==> config.mk <==
export PLATFORM = ihp-sg13g2
export DESIGN_NAME = serial_deser
export DESIGN_NICKNAME = d
export VERILOG_FILES = /design/src/rtl/serial_deser_pkg.sv /design/src/rtl/serial_deser.sv
export SDC_FILE = /design/constraint.sdc
export NUM_CORES = 1
export LEC_CHECK = 0
export BUFFER_PORTS_ARGS = -buffer_cell sg13g2_buf_2
export CORE_ASPECT_RATIO = 1.1
export CORE_MARGIN = 35
export CORE_UTILIZATION = 40
export DETAILED_ROUTE_END_ITERATION = 12
export GPL_ROUTABILITY_DRIVEN = 0
export PLACE_DENSITY_LB_ADDON = 0.25
export SLEW_MARGIN = 10
export SYNTH_ARGS = -nofsm -noshare
export SYNTH_HDL_FRONTEND = slang
export SYNTH_SLANG_ARGS = --single-unit
==> constraint.sdc <==
create_clock -name clk -period 1.21 [get_ports clk]
set_input_delay 0.0605 -clock clk [delete_from_list [all_inputs] [get_ports clk]]
set_output_delay 0.0605 -clock clk [all_outputs]
set_load 0.03 [all_outputs]
==> src/rtl/serial_deser_pkg.sv <==
// Shared types for the serial deserializer: framing FSM state encoding.
package serial_deser_pkg;

  typedef enum logic [0:0] {
    IDLE  = 1'b0,
    SHIFT = 1'b1
  } deser_state_t;

endpackage

==> src/rtl/serial_deser.sv <==
// Serial-to-parallel deserializer: start-aligned framing, WIDTH-bit shift register,
// valid/ready output register with sticky overrun flag.
module serial_deser
  import serial_deser_pkg::*;
#(
  parameter int WIDTH     = 8,
  parameter bit MSB_FIRST = 1'b1,
  localparam int CW       = $clog2(WIDTH)
) (
  input  logic             clk,
  input  logic             reset,
  input  logic             d,
  input  logic             bit_en,
  input  logic             start,
  input  logic             ready,
  input  logic             clr_overrun,
  output logic [WIDTH-1:0] data_out,
  output logic             valid,
  output logic             overrun,
  output logic [CW-1:0]    bit_cnt
);

  deser_state_t     state;
  logic [WIDTH-1:0] shreg;
  logic [WIDTH-1:0] shifted;
  logic [WIDTH-1:0] first_word;
  logic             complete;
  logic             realign;

  always_comb begin
    shifted    = '0;
    first_word = '0;
    if (MSB_FIRST) begin
      shifted    = {shreg[WIDTH-2:0], d};
      first_word = {{(WIDTH-1){1'b0}}, d};
    end else begin
      shifted    = {d, shreg[WIDTH-1:1]};
      first_word = {d, {(WIDTH-1){1'b0}}};
    end
  end

  // A start pulse outranks completion, so the realigned bit never finishes a stale word.
  assign realign  = bit_en && start;
  assign complete = (state == SHIFT) && bit_en && !start && (bit_cnt == CW'(WIDTH - 1));

  always_ff @(posedge clk) begin
    if (reset) begin
      state   <= IDLE;
      shreg   <= '0;
      bit_cnt <= '0;
    end else if (realign) begin
      state   <= SHIFT;
      shreg   <= first_word;
      bit_cnt <= CW'(1);
    end else if ((state == SHIFT) && bit_en) begin
      shreg   <= shifted;
      bit_cnt <= complete ? '0 : bit_cnt + CW'(1);
    end
  end

  always_ff @(posedge clk) begin
    if (reset) begin
      data_out <= '0;
      valid    <= 1'b0;
      overrun  <= 1'b0;
    end else begin
      if (complete) begin
        if (!valid || ready) begin
          data_out <= shifted;
          valid    <= 1'b1;
        end
      end else if (valid && ready) begin
        valid <= 1'b0;
      end

      if (complete && valid && !ready) begin
        overrun <= 1'b1;
      end else if (clr_overrun) begin
        overrun <= 1'b0;
      end
    end
  end

endmodule

==> metrics.yaml, run 1 <==
irDropWorstVdd_uv: 3401
path_max_fanout: 8
design_area_um2: 2195
cp-end-kind: "register"
final-setup-viol-count: 0
drv_slew: 0
grtUsagemetal2_pct: 5.745
port_buffers: 19
relSlewSlack_pct: 91.88
die_h_um: 140.1
period_minus_slack_ns: 1.021
hp-class: "input pin to register"
rsz0062_at_grt: "false"
busiest_layer: "Metal2"
insertion_delay_ns: 0.20
dp_hpwl_um: 2478
wire_per_inst_um: 21.27
drc: 0
nWellTaps: 0
drt-initial-drc-count: 49
hold_viol_final: 0
gr-usage-metal3_pct: 3.892
post_synth.cell_area_avg_um2: 18.79
final_net_count: 151
clockBufferDepth: 2
setup_tns_ns: 0
coreArea_um2: 4072
cts_htree_levels: 2
start_util_pct: 43.85
grt_max_degree: 9
power.total_uw: 1245
period_share_pct: 84.36
grt_pass1_vias: 743
firstDrtPassIters: 4
synth_cells: 95
synth_area_um2: 1785
cp-start-kind: "register"
via_per_inst: 4.883
cellPowerDensity_nw_per_um2: 567.1
skew_ns: 0.01500
fmax_mhz: 979.6
synth_seq_area_share_pct: 57.62
criticalPathCategory: "register to register"
die-area_um2: 18730
syn_to_final_growth_pct: 22.97
status: "complete, no violations"
critPathRequiredTime_ns: 1.29
p_leak_uw: 0.1194
ys_types: 20
dr_total_vias: 708
ios: 20
layout-drive-gt1-share_pct: 18.62
drt-total-wl_um: 3084
grt_pass1_wl_um: 4687
cts_buffers: 5
cts-root-buf: "buf_2"
utilization_pct: 53.92
num_antenna_cells: 0
grtUsagemetal4_pct: 0
fp-row-count: 17
antenna_found_initial: 0
place_area_um2: 2117
final_common_cell: "buf_2"
postRouteAntennaNets: 0
drv_cap: 0
whs_ns: 0.06348
clock-sinks: 21
die_x_um: 133.7
crit_arrival_ns: 1.10
synth_warnings: 1
worst_slew_pin_slew_ns: 0.2036
final_cell_mix: "buf_2, dfrbpq_1, tiehi"
cts_tree: "built"
clk_pin_slew_ns: 0.08
grt_usage_pct: 2.365
grt.overflow.total: 0
synth_seq_cells: 21
drv_fanout: 0
Yosys cell counts:
library cell / number / area share, %
and2_1: 1 / 0.51
a221oi_1: 1 / 0.81
nand4_1: 2 / 1.2
buf_1: 4 / 1.6
nand2_2: 1 / 0.61
nand2b_1: 3 / 1.5
or4_2: 1 / 0.91
inv_1: 1 / 0.30
o21ai_1: 2 / 1.0
nor2_1: 2 / 0.81
nor4_2: 1 / 1.2
dfrbpq_1: 21 / 58
a21o_1: 1 / 0.71
tiehi: 1 / 0.41
nor2b_1: 19 / 9.7
a21oi_1: 10 / 5.1
xor2_1: 1 / 0.81
nand3b_1: 1 / 0.71
nand2_1: 13 / 5.3
mux2_1: 9 / 9.1
power by group:
| group | internal (uW) | total (uW) | switching, uW |
|---|---|---|---|
| registers | 938 | 943 | 5.28 |
| clock network | 90.2 | 247 | 156 |
| logic | 21.3 | 54.8 | 33.4 |
what timing repair did:
action | 4_1_cts | 5_1_grt
resized for setup | 0 | 0
hold buffers | 1 | 0
setup buffers | 0 | 0
endpoints found under the hold margin | 1 | 0
sequential cells by signal (all words and copies together) (netlist names):
name	flops
bit_cnt	3
data_out	8
overrun	1
shreg	7
state	1
valid	1
final cells by class:
type,count,area (um2)
Tie cell,21,152.4
Clock buffer,5,45.36
Multi-Input combinational cell,68,714.9
Timing Repair Buffer,26,232.2
Inverter,1,5.443
Fill cell,260,1876
Clock inverter,3,16.33
Sequential cell,21,1029
critical path, stage by stage, from the launching register on:
cell      delay, ns
dfrbpq_1       0.24
nand2b_1       0.11
nor4_2         0.13
buf_1          0.22
mux2_1         0.20
worst paths after layout:
check | to | cells past startpoint | from | slack, ns
max | data_out[7] | 4 | bit_cnt[0] | 0.19
min | state | 3 | start | 0.06
max reg2reg | data_out[7] | 4 | bit_cnt[0] | 0.19
min reg2reg | shreg[6] | 2 | shreg[6] | 0.31
logic make-up after synthesis:
kind of cell | Yosys count | share of synthesized area, %
simple gates | 44 | 22.46
compound gates | 14 | 7.622
buf+inv | 5 | 1.931
mux | 9 | 9.146
other cells | 1 | 0.4065
flops | 21 | 57.62
xor+xnor | 1 | 0.8130
metrics by stage:
stage                     setup slack, ns  std cells
after CTS                          0.1786        145
after detailed placement           0.2003        136
final                              0.1892        145
after floorplan                   0.09883        115
after global routing               0.1212        145
after global placement             0.2224        136
metal layers:
metal / vias up / wire, um
Metal4: 0 / 15
Metal2: 294 / 1760
Metal5: - / 0
Metal1: 410 / -
Metal3: 4 / 1308
(Power assumes the default switching activity.)
==> run 2: changes to the inputs <==
Settings changed: ABC_AREA set to 1.
Clock period 1.21 ns to 1 ns, I/O delays scaled along.
==> metrics.yaml, run 2 <==
status: "complete, no violations"
multi_input_area_um2: 689.5  # -3.6%
placed_cells: 151  # +11%
period_minus_slack_ns: 0.9019  # -0.1189 ns
reg_top3: "data_out (8), shreg (7), bit_cnt (3)"
criticalPathCategory: "register to register"
coreArea_um2: 4376  # +7.5%
metal3_length_um: 1393  # +6.5%
cts_tree: "built"
drv_fanout: 0  # unchanged
hold_viol_final: 0  # unchanged
whs_ns: 0.04863  # -0.01485 ns
via_per_inst: 4.881  # about the same
final-setup-viol-count: 0  # unchanged
dr_total_vias: 781  # +10%
firstDrtPassIters: 4  # unchanged
grt_max_degree: 9  # unchanged
ys_dominant_reg_cell: "dfrbpq_1"
layout-drive-gt1-share_pct: 29.38  # +11 points
cp-start-kind: "register"
fp-row-count: 18  # +1
path_max_fanout: 8  # unchanged
cellPowerDensity_nw_per_um2: 668.7  # +18%
grt.overflow.total: 0  # unchanged
clock-sinks: 21  # unchanged
synth_area_um2: 1847  # +3.5%
die_x_um: 134.8  # +0.82%
period_share_pct: 90.19  # +5.8 points
cts_htree_levels: 2  # unchanged
yosys.area.top_type: "dfrbpq_1"
port_buffers: 19  # unchanged
skew_ns: 0.005351  # -0.009646 ns
antenna_found_initial: 0  # unchanged
grt_usage_pct: 2.450  # +0.085 points
rsz0062_at_grt: "false"
final_common_cell: "buf_2"
cp-end-kind: "register"
irDropWorstVdd_uv: 5107  # +50%
worst_slew_pin_slew_ns: 0.1575  # -0.04607 ns
drt-initial-drc-count: 23  # -53%
num_antenna_cells: 0  # unchanged
relSlewSlack_pct: 93.72  # +1.8 points
synth_seq_area_share_pct: 55.70  # -1.9 points
die_h_um: 141.3  # +0.86%
start_util_pct: 42.21  # -1.6 points
seqCellArea_um2: 1029  # unchanged
drv_slew: 0  # unchanged
nWellTaps: 0  # unchanged
ys_types: 21  # +5.0%
wl_metal2_um: 1849  # +5.1%
postCtsSetupBuffers: 0  # unchanged
synth_top_cell_area_share_pct: 55.70  # -1.9 points
syn_to_final_growth_pct: 23.28
grt_pass1_wl_um: 4953  # +5.7%
setup_tns_ns: 0  # unchanged
drv_cap: 0  # unchanged
largest_reg_flops: 8  # unchanged
final_net_count: 166  # +9.9%
wl_metal4_um: 5  # -67%
grt_pass1_vias: 800  # +7.7%
critPathRequiredTime_ns: 1.09  # -0.20 ns
synth_seq_cells: 21  # unchanged
crit_arrival_ns: 0.99  # -0.11 ns
clk_pin_slew_ns: 0.06  # -0.02 ns
fmax_mhz: 1109  # +13%
design_area_um2: 2277  # +3.7%
insertion_delay_ns: 0.20  # about the same
synth_most_common_cell: "dfrbpq_1"
top_register: "data_out"
cts_buffers: 5  # unchanged
hp-class: "input pin to register"
place_area_um2: 2194  # +3.6%
final_cell_mix: "buf_2, dfrbpq_1, tiehi"
final_cells: 160  # +10%
synth_area_leaders: "dfrbpq_1, nand2b_2, a21oi_1, nor2b_2, nand4_1"
die-area_um2: 19040  # +1.7%
cts-root-buf: "buf_2"
post_synth.cell_area_avg_um2: 17.26  # -8.1%
clockBufferDepth: 2  # unchanged
postRouteAntennaNets: 0  # unchanged
synth_common_cells: "dfrbpq_1, inv_1, a21oi_1"
p_leak_uw: 0.1376  # +15%
fill_cells: 273  # +5.0%
wire_per_inst_um: 20.30  # -4.6%
ios: 20  # unchanged
power.total_uw: 1523  # +22%
drt-total-wl_um: 3248  # +5.3%
drc: 0  # unchanged
synth_cells: 107  # +13%
dp_hpwl_um: 2663  # +7.5%
synth_warnings: 1  # unchanged
## run 2: cell types whose count changed after synthesis, moves of 2 or more
cell,delta
inv_1,+12
nand4_1,+6
o21ai_1,+5
a21oi_1,+2
buf_1,-3
nor2b_2,+8
nor2_2,+3
nor3_1,+3
mux2_1,-9
nor2b_1,-19
nand2b_2,+8
nand2_1,-2
buf_2,+2
## run 2: per-layer routing
layer / vias to the layer above / global-route usage, % / share of wire (%)
Metal1: 447 / - / -
Metal5: - / 0 / 0
Metal3: 6 / 4.064 / 43
Metal4: 0 / 0 / 0.15
Metal2: 328 / 5.923 / 57
## run 2: cell type report
class	count	area share, %
Clock buffer	5	1.992
Inverter	14	3.586
Multi-Input combinational cell	67	30.28
Sequential cell	21	45.18
Timing Repair Buffer	29	11.55
Tie cell	21	6.693
Clock inverter	3	0.7171
## run 2: cells by family after synthesis
family | after synthesis | synth area share (%)
AOI/OAI and AO/OA | 19 | 9.332
other | 1 | 0.3929
DFF | 21 | 55.70
buffers and inverters | 18 | 6.582
xor gates and xnor gates | 1 | 0.7859
and+or+nand+nor | 47 | 27.21
## run 2: final timing paths
| check | start | endpoint | slack [ns] | cells past startpoint |
|---|---|---|---|---|
| hold / removal | d | shreg[0] | 0.05 | 3 |
| hold reg to reg | state | state | 0.31 | 2 |
| setup reg to reg | bit_cnt[0] | data_out[5] | 0.1 | 6 |
| setup / recovery | bit_cnt[0] | data_out[5] | 0.1 | 6 |
## run 2: stage by stage
stage,worst slack [ns],utilization (%)
after global placement,0.1275,50.12
after global routing,0.003604,52.03
after CTS,0.05753,51.91
final,0.09808,52.03
after detailed placement,0.09607,50.12
after floorplan,0.08667,-
## run 2: report_power, final
group | switching (uW) | internal [uW]
sequential | 7.31 | 1150
combinational | 48.1 | 26.1
clock | 183 | 109
total | 238 | 1280
## run 2: worst max-delay path, cell delays in order (launching register included)
cell and delay (ns):
dfrbpq_1 0.23, nand2_1 0.10, nor2_2 0.07, buf_1 0.16
nand4_1 0.13, nand2_1 0.07, nor2b_2 0.03
## run 2: what timing repair did
| item | 4_1_cts | 5_1_grt |
|---|---|---|
| endpoints found under the setup margin | 0 | 8 |
| gates resized for setup | 0 | 1 |
| hold endpoints to repair | 1 | 0 |
| hold buffers | 1 | 0 |
==> run 3: changes to the inputs <==
Settings changed: REMOVE_ABC_BUFFERS set to 1.
==> metrics.yaml, run 3 (same netlist as run 2, synthesis figures left out) <==
clock-sinks: 21  # unchanged
cts_hold_buf: 0  # -1
crit_arrival_ns: 1.00  # about the same
status: "complete, no violations"
layout-drive-gt1-share_pct: 31.21  # +1.8 points
hold_viol_final: 0  # unchanged
reg_top3: "data_out (8), shreg (7), bit_cnt (3)"
cpMaxStageDelayCell: "dfrbpq_1"
drv_slew: 0  # unchanged
setup_tns_ns: 0  # unchanged
grt.overflow.total: 0  # unchanged
wire_per_inst_um: 20.53  # +1.1%
fmax_mhz: 1082  # -2.4%
grt_pass1_vias: 779  # -2.6%
critPathRequiredTime_ns: 1.08  # about the same
utilization_pct: 51.74  # -0.29 points
p_leak_uw: 0.1397  # +1.5%
cellPowerDensity_nw_per_um2: 672.6  # +0.59%
drv_cap: 0  # unchanged
path_max_fanout: 8  # unchanged
cp.depth: 6  # unchanged
cts_htree_levels: 2  # unchanged
postRouteAntennaNets: 0  # unchanged
coreArea_um2: 4376  # unchanged
path_cells: "nand2_2 > nor2_2 > nand3_1 > buf_4 > nand2b_2 > nor2b_2"
top_register: "data_out"
relSlewSlack_pct: 94.10  # +0.38 points
cts_tree: "built"
critPathCapture: "data_out[5]"
drv_fanout: 0  # unchanged
via_per_inst: 4.962  # +1.6%
final_net_count: 163  # -1.8%
cp-end-kind: "register"
die_x_um: 134.8  # unchanged
syn_to_final_growth_pct: 22.59
fp-row-count: 18  # unchanged
grt_pass1_wl_um: 4903  # -1.0%
clockBufferDepth: 2  # unchanged
dp_hpwl_um: 2658  # -0.17%
ios: 20  # unchanged
seqCellArea_um2: 1031  # +0.18%
crit_start: "state"
crit_family: "simple AND/OR/NAND/NOR gates"
antenna_found_initial: 0  # unchanged
final_cell_mix: "buf_2, tiehi, dfrbpq_1"
fill_cells: 270  # -1.1%
period_share_pct: 92.45  # +2.3 points
drt-initial-drc-count: 19  # -17%
grt_max_degree: 9  # unchanged
reg2reg_depth: 6  # unchanged
drt-total-wl_um: 3223  # -0.77%
period_minus_slack_ns: 0.9245  # +0.02262 ns
die-area_um2: 19040  # unchanged
final-setup-viol-count: 0  # unchanged
largest_reg_flops: 8  # unchanged
cts_buffers: 5  # unchanged
cts-root-buf: "buf_2"
nWellTaps: 0  # unchanged
final_common_cell: "buf_2"
hp-class: "input pin to register"
rsz0062_at_grt: "false"
criticalPathCategory: "register to register"
dr_total_vias: 779  # -0.26%
grt_usage_pct: 2.408  # -0.042 points
insertion_delay_ns: 0.20  # about the same
cpPeakStageDelay_ns: 0.21  # -0.02 ns
multi_input_area_um2: 689.5  # unchanged
worst_slew_pin_slew_ns: 0.1480  # -0.009562 ns
irDropWorstVdd_uv: 5887  # +15%
crit_buf_inv: 1  # unchanged
reg2reg_slack_ns: 0.08  # -0.02 ns
drc: 0  # unchanged
start_util_pct: 42.21  # unchanged
port_buffers: 19  # unchanged
cp-start-kind: "register"
clk_pin_slew_ns: 0.07  # about the same
skew_ns: 0.003094  # -0.002256 ns
r2r_start: "state"
num_antenna_cells: 0  # unchanged
firstDrtPassIters: 4  # unchanged
die_h_um: 141.3  # unchanged
rr_endpoint: "data_out[5]"
==> run 3: worst reg2reg max path, stage delays in order, from the launching register on <==
cell and delay (ns):
dfrbpq_1 0.21, nand2_2 0.10, nor2_2 0.11, nand3_1 0.11, buf_4 0.14, nand2b_2 0.03, nor2b_2 0.09
==> run 3: cell type report <==
type                    instances  share of cell area, %
clock inverters                 3                 0.7212
clock buffers                   5                  2.003
inverters                      14                  3.606
multi-input cells              67                  30.45
flip-flops and latches         21                  45.51
tie cells                      21                  6.731
repair buffers                 26                  10.98
==> run 3: worst min path at each step <==
stage	startpoint	end	slack, ns	depth (start not counted)
after detailed placement	reset	valid	0.22	2
after global placement	reset	overrun	0.22	2
after CTS	reset	valid	0.002	2
after floorplan	reset	bit_cnt[0]	0.10	1
final	reset	valid	0.009	2
after global routing	reset	valid	-0.0007	2
==> run 3: metrics by stage <==
step | std cells | setup WS (ns) | hold WS, ns | area, um2 | total power (uW)
final | 157 | 0.07546 | 0.008914 | 2264 | 1523
after global routing | 157 | 0.02024 | -0.0006952 | 2264 | 1576
after CTS | 156 | 0.01308 | 0.001717 | 2248 | 1533
after detailed placement | 148 | 0.04263 | 0.2214 | 2186 | 1251
after global placement | 148 | 0.08762 | 0.2194 | 2186 | 1249
after floorplan | 123 | -0.2215 | 0.1027 | 1952 | 1222
==> run 3: routing by layer <==
metal,global-route usage [%],up-vias,wire length [um]
Metal5,0,-,0
Metal1,-,447,-
Metal4,0,0,46
Metal3,4.083,12,1468
Metal2,5.709,320,1708
==> run 3: repair_timing <==
item | CTS | global route
endpoints found under the setup margin | 0 | 8
setup buffers | 0 | 1
gates resized for setup | 0 | 3
==> run 3: power breakdown <==
| part | switching [uW] | internal, uW |
|---|---|---|
| clock | 183 | 109 |
| sequential | 7.69 | 1150 |
| combinational | 47.4 | 25.4 |
| total | 238 | 1280 |
